File: config.mk
export PLATFORM = ihp-sg13g2
export DESIGN_NAME = ex_mul_sequencer_flat
export DESIGN_NICKNAME = d
export VERILOG_FILES = /design/src/rtl/ex_mul_sequencer_pkg.sv /design/src/rtl/ex_mul_sequencer_if.sv /design/src/rtl/ex_mul_sequencer_mul_shift_add_step.sv /design/src/rtl/ex_mul_sequencer.sv /design/src/flat_wrapper.sv
export SDC_FILE = /design/constraint.sdc
export NUM_CORES = 1
export LEC_CHECK = 0
export BUFFER_PORTS_ARGS = -buffer_cell sg13g2_buf_2
export CORE_MARGIN = 20
export CORE_UTILIZATION = 59
export DETAILED_ROUTE_END_ITERATION = 7
export GPL_ROUTABILITY_DRIVEN = 0
export PLACE_DENSITY = 0.82
export SYNTH_ARGS = -nofsm -noshare
export SYNTH_HDL_FRONTEND = slang
export SYNTH_SLANG_ARGS = --single-unit
File: constraint.sdc
create_clock -name clk -period 2.75 [get_ports clk]
set_clock_uncertainty 0.2 [all_clocks]
set_input_delay 0 -clock clk [delete_from_list [all_inputs] [get_ports clk]]
set_output_delay 0 -clock clk [all_outputs]
set_load 0.03 [all_outputs]
File: src/rtl/ex_mul_sequencer_pkg.sv
// Shared encodings for the EX-stage multiply sequencer.
// Holds the ALUctr opcode values seen in the DX register and the
// sequencer FSM state encoding.
package ex_mul_sequencer_pkg;

    // ALU control values carried in the DX register
    typedef enum logic [2:0] {
        ALU_ADD    = 3'd0,
        ALU_SUB    = 3'd1,
        ALU_AND    = 3'd2,
        ALU_OR     = 3'd3,
        ALU_SLT    = 3'd4,
        ALU_MUL    = 3'd5,
        ALU_BRANCH = 3'd6
    } alu_op_e;

    // Multiply sequencer states
    typedef enum logic [1:0] {
        ST_IDLE = 2'd0,
        ST_BUSY = 2'd1,
        ST_DONE = 2'd2
    } mul_state_e;

endpackage

File: src/rtl/ex_mul_sequencer_if.sv
// Pipeline-side bundle between the DX/EX registers and the multiply sequencer.
// master: the pipeline (drives issue info and flush, receives stall/result).
// slave : the sequencer.
//   dx_valid, ALUctr, A, B, DX_RD, flush : issue side
//   stall, busy, mul_done, mul_result, mul_rd : sequencer response
interface ex_mul_sequencer_if #(
    parameter int unsigned WIDTH = 32
);
    logic             dx_valid;
    logic [2:0]       ALUctr;
    logic [WIDTH-1:0] A;
    logic [WIDTH-1:0] B;
    logic [4:0]       DX_RD;
    logic             flush;
    logic             stall;
    logic             busy;
    logic             mul_done;
    logic [WIDTH-1:0] mul_result;
    logic [4:0]       mul_rd;

    modport master (
        output dx_valid, ALUctr, A, B, DX_RD, flush,
        input  stall, busy, mul_done, mul_result, mul_rd
    );

    modport slave (
        input  dx_valid, ALUctr, A, B, DX_RD, flush,
        output stall, busy, mul_done, mul_result, mul_rd
    );
endinterface

File: src/rtl/ex_mul_sequencer_mul_shift_add_step.sv
// One iteration of the shift-add multiply (mul_shift_add_step), purely combinational.
//   acc, mcand, mplier                 : current partial product, multiplicand, multiplier
//   acc_next, mcand_next, mplier_next  : values after this iteration
//   zero_flag                          : shifted multiplier has no bits left
module ex_mul_sequencer_mul_shift_add_step #(
    parameter int unsigned WIDTH = 32
) (
    input  logic [WIDTH-1:0] acc,
    input  logic [WIDTH-1:0] mcand,
    input  logic [WIDTH-1:0] mplier,
    output logic [WIDTH-1:0] acc_next,
    output logic [WIDTH-1:0] mcand_next,
    output logic [WIDTH-1:0] mplier_next,
    output logic             zero_flag
);

    // Add the multiplicand when the current multiplier bit is set; carry out is dropped
    always_comb begin
        acc_next    = mplier[0] ? (acc + mcand) : acc;
        mcand_next  = mcand << 1;
        mplier_next = mplier >> 1;
        zero_flag   = (mplier_next == '0);
    end

endmodule

File: src/rtl/ex_mul_sequencer.sv
// Multi-cycle multiply controller for the EX stage.
// Latches A/B/DX_RD on a multiply issue, iterates a shift-add multiply and
// keeps IF/ID/DX stalled until the low WIDTH bits of the product are handed
// to EX/MEM with a one-cycle mul_done strobe.
//   clk  : pipeline clock
//   rst  : synchronous, active-low reset
//   bus  : ex_mul_sequencer_if.slave (issue inputs, flush, stall/busy/result outputs)
module ex_mul_sequencer
    import ex_mul_sequencer_pkg::*;
#(
    parameter int unsigned WIDTH      = 32,
    parameter bit          EARLY_EXIT = 1'b1,
    parameter logic [2:0]  MUL_OP     = 3'd5
) (
    input  logic                 clk,
    input  logic                 rst,
    ex_mul_sequencer_if.slave    bus
);

    localparam int unsigned CNT_W = $clog2(WIDTH);

    mul_state_e       state;
    logic [WIDTH-1:0] acc;
    logic [WIDTH-1:0] mcand;
    logic [WIDTH-1:0] mplier;
    logic [CNT_W-1:0] cnt;
    logic [4:0]       rd_q;

    logic [WIDTH-1:0] acc_nx;
    logic [WIDTH-1:0] mcand_nx;
    logic [WIDTH-1:0] mplier_nx;
    logic             mplier_zero;
    logic             start_c;
    logic             last_step_c;

    ex_mul_sequencer_mul_shift_add_step #(.WIDTH(WIDTH)) u_step (
        .acc         (acc),
        .mcand       (mcand),
        .mplier      (mplier),
        .acc_next    (acc_nx),
        .mcand_next  (mcand_nx),
        .mplier_next (mplier_nx),
        .zero_flag   (mplier_zero)
    );

    // Issue qualifier; gated by reset so nothing stalls while the block is held in reset
    assign start_c     = rst && bus.dx_valid && (bus.ALUctr == MUL_OP) && !bus.flush;
    assign last_step_c = (cnt == CNT_W'(WIDTH - 1)) || (EARLY_EXIT && mplier_zero);

    // Stall covers the issue cycle too, so DX keeps the mul until the result is handed over
    assign bus.stall = rst && ((state == ST_BUSY) || start_c);
    assign bus.busy  = (state == ST_BUSY);

    // FSM, datapath registers and registered result strobe
    always_ff @(posedge clk) begin
        if (!rst) begin
            state          <= ST_IDLE;
            acc            <= '0;
            mcand          <= '0;
            mplier         <= '0;
            cnt            <= '0;
            rd_q           <= '0;
            bus.mul_done   <= 1'b0;
            bus.mul_result <= '0;
            bus.mul_rd     <= '0;
        end else begin
            bus.mul_done   <= 1'b0;
            bus.mul_result <= '0;
            bus.mul_rd     <= '0;
            case (state)
                // DONE accepts a new issue directly so back-to-back muls have no idle gap
                ST_IDLE, ST_DONE: begin
                    if (start_c) begin
                        acc    <= '0;
                        mcand  <= bus.A;
                        mplier <= bus.B;
                        cnt    <= '0;
                        rd_q   <= bus.DX_RD;
                        state  <= ST_BUSY;
                    end else begin
                        state  <= ST_IDLE;
                    end
                end
                ST_BUSY: begin
                    if (bus.flush) begin
                        state <= ST_IDLE;
                    end else begin
                        acc    <= acc_nx;
                        mcand  <= mcand_nx;
                        mplier <= mplier_nx;
                        cnt    <= cnt + CNT_W'(1);
                        if (last_step_c) begin
                            state          <= ST_DONE;
                            bus.mul_done   <= 1'b1;
                            bus.mul_result <= acc_nx;
                            bus.mul_rd     <= rd_q;
                        end
                    end
                end
                default: state <= ST_IDLE;
            endcase
        end
    end

endmodule

File: src/flat_wrapper.sv
// flat-port wrapper written by rule: the top's interface ports become plain ports
module ex_mul_sequencer_flat import ex_mul_sequencer_pkg::*;
#(
    parameter int unsigned WIDTH      = 32,
    parameter bit          EARLY_EXIT = 1'b1,
    parameter logic [2:0]  MUL_OP     = 3'd5
)
  (clk, rst, bus_dx_valid, bus_ALUctr, bus_A, bus_B, bus_DX_RD, bus_flush, bus_stall, bus_busy, bus_mul_done, bus_mul_result, bus_mul_rd);
  ex_mul_sequencer_if #(.WIDTH(WIDTH)) bus_i ();
  input  logic clk;
  input  logic rst;
  input wire logic [$bits(bus_i.dx_valid)-1:0] bus_dx_valid;
  input wire logic [$bits(bus_i.ALUctr)-1:0] bus_ALUctr;
  input wire logic [$bits(bus_i.A)-1:0] bus_A;
  input wire logic [$bits(bus_i.B)-1:0] bus_B;
  input wire logic [$bits(bus_i.DX_RD)-1:0] bus_DX_RD;
  input wire logic [$bits(bus_i.flush)-1:0] bus_flush;
  output wire logic [$bits(bus_i.stall)-1:0] bus_stall;
  output wire logic [$bits(bus_i.busy)-1:0] bus_busy;
  output wire logic [$bits(bus_i.mul_done)-1:0] bus_mul_done;
  output wire logic [$bits(bus_i.mul_result)-1:0] bus_mul_result;
  output wire logic [$bits(bus_i.mul_rd)-1:0] bus_mul_rd;
  assign bus_i.dx_valid = bus_dx_valid;
  assign bus_i.ALUctr = bus_ALUctr;
  assign bus_i.A = bus_A;
  assign bus_i.B = bus_B;
  assign bus_i.DX_RD = bus_DX_RD;
  assign bus_i.flush = bus_flush;
  assign bus_stall = bus_i.stall;
  assign bus_busy = bus_i.busy;
  assign bus_mul_done = bus_i.mul_done;
  assign bus_mul_result = bus_i.mul_result;
  assign bus_mul_rd = bus_i.mul_rd;
  ex_mul_sequencer #(.WIDTH(WIDTH), .EARLY_EXIT(EARLY_EXIT), .MUL_OP(MUL_OP)) u_core (.clk(clk), .rst(rst), .bus(bus_i));
endmodule
==> results of run 1 <==
-- through the flow --
| stage | total power, mW | setup slack [ps] | cells |
|---|---|---|---|
| after floorplan | 3.02 | 475 | 1277 |
| after detailed placement | 3.08 | 174 | 1370 |
| final | 5.63 | 232 | 1518 |
| after global routing | 5.78 | 22.0 | 1518 |
| after global placement | 3.08 | 275 | 1370 |
| after CTS | 5.65 | 104 | 1515 |
-- synthesized netlist by cell type --
master and number:
nor2_2 5, and2_1 35, buf_2 16, and4_1 1, nand2_1 205, buf_1 67, nand3b_1 9, inv_1 33
or4_1 2, nand2b_1 5, buf_16 2, a21o_1 21, a21oi_2 3, dfrbpq_1 146, buf_8 12, a22oi_1 22
nor2_1 70, nand4_1 8, xor2_1 29, or3_1 3, and3_1 1, nor4_1 12, o21ai_1 49, tiehi 1
a21o_2 1, a221oi_1 15, nor2b_1 79, mux2_1 7, nor2b_2 1, nor3_1 29, a21oi_1 160, xnor2_1 37
nand3_1 17, nand2_2 1, or3_2 1, or2_1 13, nor4_2 3, buf_4 11
-- routing by layer --
| layer | wire (µm) | vias to the layer above | GRT usage (%) |
|---|---|---|---|
| Metal4 | 1630 | 2 | 0.356 |
| Metal5 | 16 | - | 0 |
| Metal1 | - | 4486 | - |
| Metal3 | 13900 | 278 | 15.4 |
| Metal2 | 18800 | 3813 | 28.5 |
-- cell type report --
type                    count  area (µm²)
clock inverters            14        76.2
flip-flops and latches    146        7150
tie cells                 146        1060
repair buffers            286        3030
clock buffers              49        1500
fillers                  1155        6110
multi-input cells         844        7960
inverters                  33         180
-- kinds of logic after synthesis --
logic type / count (synthesis) / share of synthesized area [%]
muxes: 7 / 0.772
other: 1 / 0.0441
DFF: 146 / 43.4
buffers and inverters: 141 / 8.17
AOI/OAI and AO/OA: 271 / 16.3
xor gates and xnor gates: 66 / 5.82
and+or+nand+nor: 500 / 25.5
-- power breakdown --
part           internal [mW]  switching [mW]  total, mW
registers               2.89         0.00778       2.90
clock network           1.74           0.759       2.50
logic                  0.130           0.104      0.235
-- worst max path at each step --
| stage | from | to | slack (ps) |
|---|---|---|---|
| finish | u_core.mcand[8]$_SDFFE_PN0P_ | u_core.acc[25]$_SDFFE_PN0P_ | 230 |
| global placement | u_core.acc[8]$_SDFFE_PN0P_ | u_core.acc[27]$_SDFFE_PN0P_ | 280 |
| global route | u_core.mcand[23]$_SDFFE_PN0P_ | u_core.bus.mul_result[31]$_SDFF_PP0_ | 20 |
| detailed placement | u_core.acc[8]$_SDFFE_PN0P_ | u_core.acc[27]$_SDFFE_PN0P_ | 170 |
| floorplan | u_core.acc[7]$_SDFFE_PN0P_ | u_core.acc[27]$_SDFFE_PN0P_ | 470 |
| CTS | u_core.acc[8]$_SDFFE_PN0P_ | u_core.acc[27]$_SDFFE_PN0P_ | 100 |
-- sequential cells by signal (all words and copies together), names as in the netlist --
signal	cells
u_core.acc	32
u_core.bus.mul_done	1
u_core.bus.mul_rd	5
u_core.bus.mul_result	32
u_core.cnt	5
u_core.mcand	32
u_core.mplier	32
u_core.rd_q	5
u_core.state	2
-- worst max-delay path: cells and delay by family, from the launching register on --
kind                   cells  cell delay (ps)
AO/OA/AOI/OAI              7              830
XOR/XNOR                   1              110
flip-flops                 1              210
multiplexers               1              200
AND/OR/NAND/NOR            4              580
buffers and inverters      2              260
-- what timing repair did --
| action | 4_1_cts | 5_1_grt |
|---|---|---|
| endpoints found under the hold margin | 86 | 0 |
| hold buffers | 82 | 0 |
| endpoints found under the setup margin | 0 | 4 |
| setup buffers | 0 | 3 |
==> results by group, run 1 <==
Status
  • Status: finished with violations
  • Failing checks: fanout limit

Floorplanning
  • Row cnt: 43
  • Core area: 27100 µm²
  • Die width: 207 µm
  • Die Y: about 210 µm
  • Die ar.: approximately 43000 µm²
  • Top-Level Pins: between 100 and 150
  • Tap cells: 0
  • Starting Density: 60.8%

Critical path
  • Slowest stage cell, crit path: dfrbpq_1
  • Worst R2R Path Depth: 15
  • RR Endpoint: u_core.acc[25]$_SDFFE_PN0P_
  • Crit-path cells: buf_1 > nor2_1 > a21oi_1 > nor3_1 > nand3_1 > a21o_1 > a21o_2 > a221oi_1 > buf_1 > a21o_1 > a221oi_1 > nor3_1 > mux2_1 > xor2_1 > o21ai_1
  • R2R Setup Slk: 230 ps
  • Crit path max fanout: 5
  • Crit path capture type: flop
  • FF-to-FF Start: u_core.mcand[8]$_SDFFE_PN0P_
  • Crit path kind: flop to flop
  • CP Launch Type: flop
  • Critical Path RT: about 2800 ps
  • Max stage delay on crit path: 210 ps
  • Arrival time of the worst setup path: roughly 2600 ps

STA
  • Max-fanout violation count: 1
  • WHS: ~52 ps
  • RSZ-0062 raised after global routing: no
  • Setup_tns: 0 ps
  • Final setup fails: 0
  • Max frequency: just under 400 MHz
  • Measured slew at the worst slew-check pin: 320 ps
  • Final period util: 91.6%
  • Rel. slew slack: approximately 87%
  • Fin. Hold Viols: 0
  • Post-layout min period: between 2000 and 3000 ps
  • Final count of pins violating max slew: 0

Hold path
  • Hold Crit Start: bus_A[11]
  • Hold Path End: u_core.mcand[11]$_SDFFE_PN0P_
  • Hold Crit Depth: 6
  • Worst Hold Class: input pin to flop

Synth
  • Post-Syn Instances: around 1.1k
  • Avg Inst Size Synth: about 15 µm²
  • Top cell type by total area after synthesis: dfrbpq_1
  • Post-Syn Area: 16500 µm²
  • Distinct cells, synth: 38
  • Ys Warns: 1
  • Post-synth top area share: approximately 43%
  • Seq/Total Area, Yosys: about 43%
  • Synth Register Bits: roughly 150
  • Largest cells by area after synthesis: dfrbpq_1 (43%), nand2_1 (9.0%), a21oi_1 (8.8%)

Detailed routing
  • Routed vias/inst: ~5.7
  • DR pass1 iterations: 5
  • Drt wl/cell: roughly 23 µm
  • Final ANT Viol Nets: 0
  • DR DRC count: 0
  • Via Count: about 8.6k
  • Initial detailed-routing violation count: around 560
  • WL final: 34400 µm

Clocking
  • H-tree level count: 5
  • Clock slew at reported path FFs: 30 ps
  • Worst skew pair latency: roughly 370 ps
  • CTS tree: built
  • Clock sinks: between 100 and 150
  • Post-cts sizing count: 0
  • CTS root buf: buf_8
  • Bufs on Longest Clock Path: 3
  • CTS Buf Count: a little under 50

Pwr
  • Maximum VDD drop: 6.17 mV
  • P per Cell Area: 269 nW/µm²
  • Leakage: roughly 530 nW

Layout
  • Area Growth Syn to Fin: 27.3%
  • Final antenna diode count: 0
  • Fin util: roughly 77%
  • Most frequent cells in the layout: nand2_1 (205), a21oi_1 (160), dfrbpq_1 (146), tiehi (146), buf_2 (115)
  • Fin area: around 21000 µm²
  • Nets: around 1.6k
  • Commonest non-fill, non-tap cell in the layout: nand2_1
  • Share of post-route cells with drive strength above 1: between 10% and 20%

Placed design
  • Post-Place Cell Area: ~18000 µm²
  • I/O Buffers: roughly 120
  • Final HPWL from detailed placement: 24200 µm

Global route
  • Vias in the first global route: 8351
  • Global-route wire length before repair: around 53000 µm
  • Largest net degree at the start of global routing: 17
  • GRT overflow: 0
  • Initial antenna violation count: 0
  • Gr usage total: about a tenth

Job
  • Max-Cap Viols: 0
(Power assumes the default switching activity.)
==> run 2, diff against run 1 <==
- CORE_UTILIZATION: 59 -> 35
- PLACE_DENSITY: 0.82 -> not set
==> results by group, run 2 (same netlist as run 1, synthesis figures left out) <==
Critical path
  • Max stage delay on crit path: ~280 ps
  • Crit path kind: flop to flop
  • Crit path max fanout: 5
  • Worst R2R Path Depth: 13
  • Arrival time of the worst setup path: ~2600 ps
  • Crit-path cells: a22oi_1 > o21ai_1 > nand4_1 > nand3_1 > a21o_1 > a21o_2 > a221oi_1 > a21o_1 > a221oi_1 > nor3_1 > mux2_1 > xor2_1 > o21ai_1
  • Crit path capture type: flop
  • Slowest stage cell, crit path: a221oi_1
  • CP Launch Type: flop
  • Critical Path RT: 2790 ps

Detailed routing
  • WL final: between 30000 and 40000 µm
  • Metal3 routed WL: 14400 µm
  • Routed vias/inst: around 5.5
  • Drt wl/cell: 23.0 µm
  • Initial detailed-routing violation count: 370
  • DRT Metal2 WL: around 19000 µm
  • DR DRC count: 0
  • WL Metal4: 989 µm
  • Via Count: around 8.3k
  • DR pass1 iterations: 4
  • Final ANT Viol Nets: 0

Placed design
  • Post-Place Cell Area: 18000 µm²
  • I/O Buffers: between 100 and 150
  • Final HPWL from detailed placement: 26400 µm

Layout
  • Commonest non-fill, non-tap cell in the layout: nand2_1
  • Final antenna diode count: 0
  • Area Growth Syn to Fin: 27.0%
  • Nets: ~1.6k
  • Fill count: ~2.8k
  • Most frequent cells in the layout: nand2_1 (205), a21oi_1 (160), dfrbpq_1 (146), tiehi (146), buf_2 (117)
  • Share of post-route cells with drive strength above 1: about an eighth
  • Fin area: approximately 21000 µm²

STA
  • Measured slew at the worst slew-check pin: 402 ps
  • Post-layout min period: between 2000 and 3000 ps
  • Final setup fails: 0
  • Setup_tns: 0 ps
  • Final period util: between 90% and 100%
  • Fin. Hold Viols: 0
  • Final count of pins violating max slew: 0
  • Rel. slew slack: roughly 84%
  • Max-fanout violation count: 1
  • Max frequency: just under 400 MHz
  • RSZ-0062 raised after global routing: no

Clocking
  • Bufs on Longest Clock Path: 3
  • CTS root buf: buf_8
  • Clock sinks: between 100 and 150
  • CTS Buf Count: 49
  • CTS tree: built
  • Worst skew pair latency: 370 ps
  • H-tree level count: 5
  • Clock slew at reported path FFs: about 30 ps

Job
  • Max-Cap Viols: 0

Pwr
  • Clk pwr share: between 40% and 50%
  • Leakage: between 1500 and 2000 nW
  • Combinational Power Share: around 4.1%
  • Flop pwr share: 51.3%
  • Maximum VDD drop: 5.45 mV
  • Pint: around 4.8 mW
  • Net Sw Power: approximately 0.89 mW
  • P per Cell Area: approximately 270 nW/µm²
  • Switching share of power: about 16%

Floorplanning
  • Core area: approximately 46000 µm²
  • Row cnt: 56
  • Die ar.: between 60000 and 70000 µm²
  • Die width: approximately 260 µm
  • Starting Density: between 30% and 40%
  • Die Y: about 260 µm
  • Tap cells: 0
  • Top-Level Pins: about 120

Hold path
  • Worst Hold Class: input pin to flop
  • Hold Crit Depth: 4

Global route
  • Largest net degree at the start of global routing: 17
  • GRT overflow: 0
  • Vias in the first global route: around 8.4k
  • Gr usage total: 7.05%
  • Initial antenna violation count: 0
  • Global-route wire length before repair: between 50000 and 60000 µm

Status
  • Status: finished with violations
  • Failing checks: fanout limit
[run 2: cell count changes in the layout (fill, tap and decap cells not counted)]
cell / delta
buf_2: +2
nor4_1: -1
dlygate4sd3_1: -4
nor2_2: +1
nor2_1: -1
buf_1: -2
nor4_2: +1
[run 2: per-stage QoR]
step	util (%)	worst slack, ps	std cells	hold slack [ps]	power (mW)
3_5_place_dp	39.4	205	1372	6.88	3.09
5_1_grt	45.6	6.62	1514	44.1	5.82
4_1_cts	45.6	190	1513	25.2	5.68
6_report	45.6	215	1514	58.3	5.65
2_1_floorplan	-	475	1277	-75.2	3.02
3_3_place_gp	39.4	253	1372	8.23	3.08
[run 2: critical path, delay by kind of cell, from the launching register on]
kind,cells,cell delay [ps]
AO/OA/AOI/OAI,8,1200
XOR/XNOR,1,110
flip-flops,1,210
multiplexers,1,200
AND/OR/NAND/NOR,3,470
[run 2: final cells by class]
cell class	count	area, µm²	share of cell area (%)
Clock buffer	49	1500	7.19
Clock inverter	14	76.2	0.364
Inverter	33	180	0.859
Multi-Input combinational cell	844	7970	38.1
Sequential cell	146	7150	34.2
Tie cell	146	1060	5.07
Timing Repair Buffer	282	2970	14.2
[run 2: what timing repair did]
item,CTS,global route
setup buffers,0,1
setup endpoints to repair,0,8
hold endpoints to repair,85,0
hold buffers,78,0
gates resized for setup,0,2
[run 2: final timing paths]
path                                                    from  slack, ps                         endpoint
worst min-delay path                            bus_DX_RD[2]         60      u_core.rd_q[2]$_SDFFE_PN0P_
worst min register to register   u_core.rd_q[1]$_SDFFE_PN0P_         70  u_core.bus.mul_rd[1]$_SDFF_PP0_
worst max-delay path            u_core.mcand[1]$_SDFFE_PN0P_        210      u_core.acc[25]$_SDFFE_PN0P_
worst max register to register  u_core.mcand[1]$_SDFFE_PN0P_        210      u_core.acc[25]$_SDFFE_PN0P_
[run 2: layer usage]
layer | track usage, % | up-vias | share of wire (%)
Metal5 | 0 | - | 0.069
Metal4 | 0.0794 | 3 | 2.8
Metal3 | 10.7 | 168 | 42
Metal2 | 18.2 | 3669 | 56
Metal1 | - | 4481 | -
[run 2: power groups by stage]
stage	clock network, mW	logic, mW	registers [mW]
5_1_grt	2.67	0.255	2.90
4_1_cts	2.56	0.229	2.90
6_report	2.52	0.231	2.90
3_5_place_dp	0	0.163	2.92
3_3_place_gp	0	0.162	2.92
2_1_floorplan	0	0.102	2.92
==> run 3, diff against run 2 <==
- SETUP_SLACK_MARGIN: not set -> 0.2
- SYNTH_HIERARCHICAL: not set -> 1
==> results by group, run 3 <==
Status
  • Status: finished with violations
  • Failing checks: fanout limit

Placed design
  • Final HPWL from detailed placement: 24900 µm
  • I/O Buffers: ~120
  • Placed Cells: ~1.3k

Critical path
  • FF-to-FF Start: u_core/mcand[5]$_SDFFE_PN0P_
  • Slowest stage cell, crit path: a221oi_1
  • Critical Path RT: approximately 2800 ps
  • Crit path max fanout: 6
  • R2R Setup Slk: ~290 ps
  • Top cell by count, worst path: o21ai_1
  • Crit path capture type: flop
  • Crit path kind: flop to flop
  • Crit-path leading delay family: compound AO/OA/AOI/OAI gates
  • Max stage delay on crit path: approximately 260 ps
  • CP Launch Type: flop
  • Buf/Inv on CP: 3
  • Worst R2R Path Depth: 17
  • Arrival time of the worst setup path: 2510 ps
  • Crit-path cells: a22oi_1 > o21ai_1 > a221oi_1 > a21o_1 > nand4_1 > buf_2 > a21oi_2 > o21ai_1 > a221oi_1 > buf_1 > buf_1 > nor2_2 > xnor2_1 > nor2_2 > xor2_1 > nand2_1 > o21ai_1
  • RR Endpoint: u_core/acc[30]$_SDFFE_PN0P_

Hold path
  • Hold Crit Depth: 6
  • Hold Crit Start: bus_dx_valid
  • Worst Hold Class: input pin to flop
  • Hold Path End: u_core/state[0]$_SDFFE_PN0P_

Pwr
  • P per Cell Area: ~270 nW/µm²
  • Net Sw Power: ~0.91 mW
  • Switching share of power: ~16%
  • Clk pwr share: between 40% and 50%
  • Combinational Power Share: ~4.3%
  • Pint: around 4.8 mW
  • Leakage: 1610 nW
  • Maximum VDD drop: 5.66 mV
  • Flop pwr share: roughly half

STA
  • Max frequency: approximately 410 MHz
  • Fin. Hold Viols: 0
  • Final period util: 89.6%
  • WHS: around 43 ps
  • Rel. slew slack: ~89%
  • Max-fanout violation count: 1
  • Setup_tns: 0 ps
  • Measured slew at the worst slew-check pin: between 200 and 300 ps
  • Final count of pins violating max slew: 0
  • Final setup fails: 0
  • Post-layout min period: 2460 ps
  • RSZ-0062 raised after global routing: yes

Detailed routing
  • DR pass1 iterations: 5
  • Initial detailed-routing violation count: between 300 and 400
  • DR DRC count: 0
  • Via Count: 7656
  • Drt wl/cell: around 23 µm
  • WL final: about 33000 µm
  • Final ANT Viol Nets: 0
  • Routed vias/inst: between 5 and 6

Synth
  • Synth top cells by count: o21ai_1 (194), dfrbpq_1 (146), inv_1 (107)
  • Synth Register Bits: 146
  • Multiplexer area fraction after synthesis: 8.13%
  • Avg Inst Size Synth: roughly 15 µm²
  • Ys Warns: 5
  • Post-Syn Area: 16100 µm²
  • Compound-gate portion of the synthesized area: ~15%
  • Simple-Gate Fraction of Synth Area: 15.6%
  • Largest cells by area after synthesis: dfrbpq_1 (44%), o21ai_1 (11%), mux2_1 (8.1%)
  • Cell with the most instances after synthesis: o21ai_1
  • Top_reg_cell synth: dfrbpq_1
  • Post-synth top area share: between 40% and 50%
  • XOR/XNOR Fraction of Synth Area: 5.78%
  • Top cell type by total area after synthesis: dfrbpq_1
  • Post-Syn Instances: approximately 1.1k
  • Seq/Total Area, Yosys: roughly 44%
  • Main combinational cell family by area after synthesis: simple AND/OR/NAND/NOR gates
  • Distinct cells, synth: 39

Floorplanning
  • Tap cells: 0
  • Row cnt: between 50 and 60
  • Die ar.: 64700 µm²
  • Die Y: 254 µm
  • Top-Level Pins: 116
  • Core area: about 45000 µm²
  • Die width: approximately 250 µm
  • Starting Density: between 30 and 40%

Clocking
  • CTS Buf Count: 49
  • Bufs on Longest Clock Path: 3
  • Clock sinks: 146
  • Worst skew pair latency: about 380 ps
  • H-tree level count: 5
  • CTS root buf: buf_8
  • Clock slew at reported path FFs: around 30 ps
  • CTS tree: built

Layout
  • Commonest non-fill, non-tap cell in the layout: o21ai_1
  • Area Growth Syn to Fin: 29.3%
  • Fin util: 46.7%
  • Most frequent cells in the layout: o21ai_1 (194), tiehi (146), dfrbpq_1 (139)
  • Final non-filler cell total: 1437
  • Nets: between 1.5k and 2k
  • Final antenna diode count: 0
  • Share of post-route cells with drive strength above 1: around an eighth

Global route
  • Global-route wire length before repair: about 51000 µm
  • Vias in the first global route: slightly below 8k
  • Largest net degree at the start of global routing: 17
  • Initial antenna violation count: 0
  • GRT overflow: 0
  • Gr usage total: 6.71%

Job
  • Max-Cap Viols: 0
run 3: cell types whose count changed in the layout (fill, tap and decap cells not counted), sizes merged, moves of 10 or more:
cell and delta:
inv +75, and2 +25, o21ai +145, mux2 +65, xnor2 +15, nor2b -77, nor3 -17, xor2 -17
nor2 -29, a22oi -14, nand2 -122, a21oi -136, a21o -10, dlygate4sd3 +10
run 3: what timing repair did:
| item | in CTS | in global routing |
|---|---|---|
| cloned | 0 | 0 |
| gates resized for setup | 1 | 14 |
| setup endpoints to repair | 2 | 12 |
| endpoints found under the hold margin | 98 | 0 |
| pin swaps | 3 | 16 |
| hold buffers | 88 | 0 |
| setup buffers | 4 | 17 |
run 3: power by group through the flow:
stage | logic (mW) | clock network [mW] | registers, mW
after floorplan | 0.125 | 0 | 2.93
after global placement | 0.174 | 0 | 2.94
after detailed placement | 0.174 | 0 | 2.94
after CTS | 0.240 | 2.57 | 2.91
after global routing | 0.270 | 2.67 | 2.91
final | 0.245 | 2.53 | 2.91
run 3: worst max path at each step:
stage | startpoint | to | slack (ps) | depth (start not counted)
final | u_core/mcand[5]$_SDFFE_PN0P_ | u_core/acc[30]$_SDFFE_PN0P_ | 290 | 17
after global routing | u_core/acc[5]$_SDFFE_PN0P_ | u_core/acc[30]$_SDFFE_PN0P_ | 120 | 17
after detailed placement | u_core/mcand[5]$_SDFFE_PN0P_ | u_core/acc[31]$_SDFFE_PN0P_ | 190 | 14
after CTS | u_core/mcand[5]$_SDFFE_PN0P_ | u_core/acc[31]$_SDFFE_PN0P_ | 200 | 15
after global placement | u_core/acc[5]$_SDFFE_PN0P_ | u_core/acc[31]$_SDFFE_PN0P_ | 270 | 14
after floorplan | u_core/acc[5]$_SDFFE_PN0P_ | u_core/acc[31]$_SDFFE_PN0P_ | 450 | 14
run 3: per-layer routing:
layer,wire length (µm),GRT usage [%]
Metal5,5,0
Metal4,616,0.0602
Metal3,14500,10.8
Metal2,18200,16.6
run 3: final cells by class:
type,instances,area (µm²)
Clock buffer,49,1500
Inverter,108,593
Multi-Input combinational cell,672,7180
Timing Repair Buffer,300,3190
Sequential cell,146,7170
Tie cell,148,1070
Fill cell,2660,23700
Clock inverter,14,76.2
run 3: cell families after synthesis:
logic type	Yosys count
other cells	2
mux	72
flops	146
simple gates	286
compound gates	250
buf+inv	234
xor+xnor	64
run 3: through the flow:
stage               power, mW  setup slack [ps]  area (µm²)
floorplan                3.06               448       17100
global placement         3.11               274       17500
detailed placement       3.11               188       17500
CTS                      5.72               203       20600
global route             5.85               119       20800
finish                   5.69               287       20800
run 3: tightest hold or removal path, cell delays in order:
cell and delay [ps]:
buf_2 70, nand2_1 60, nor4_2 50, buf_1 150, buf_1 160, a21o_1 100
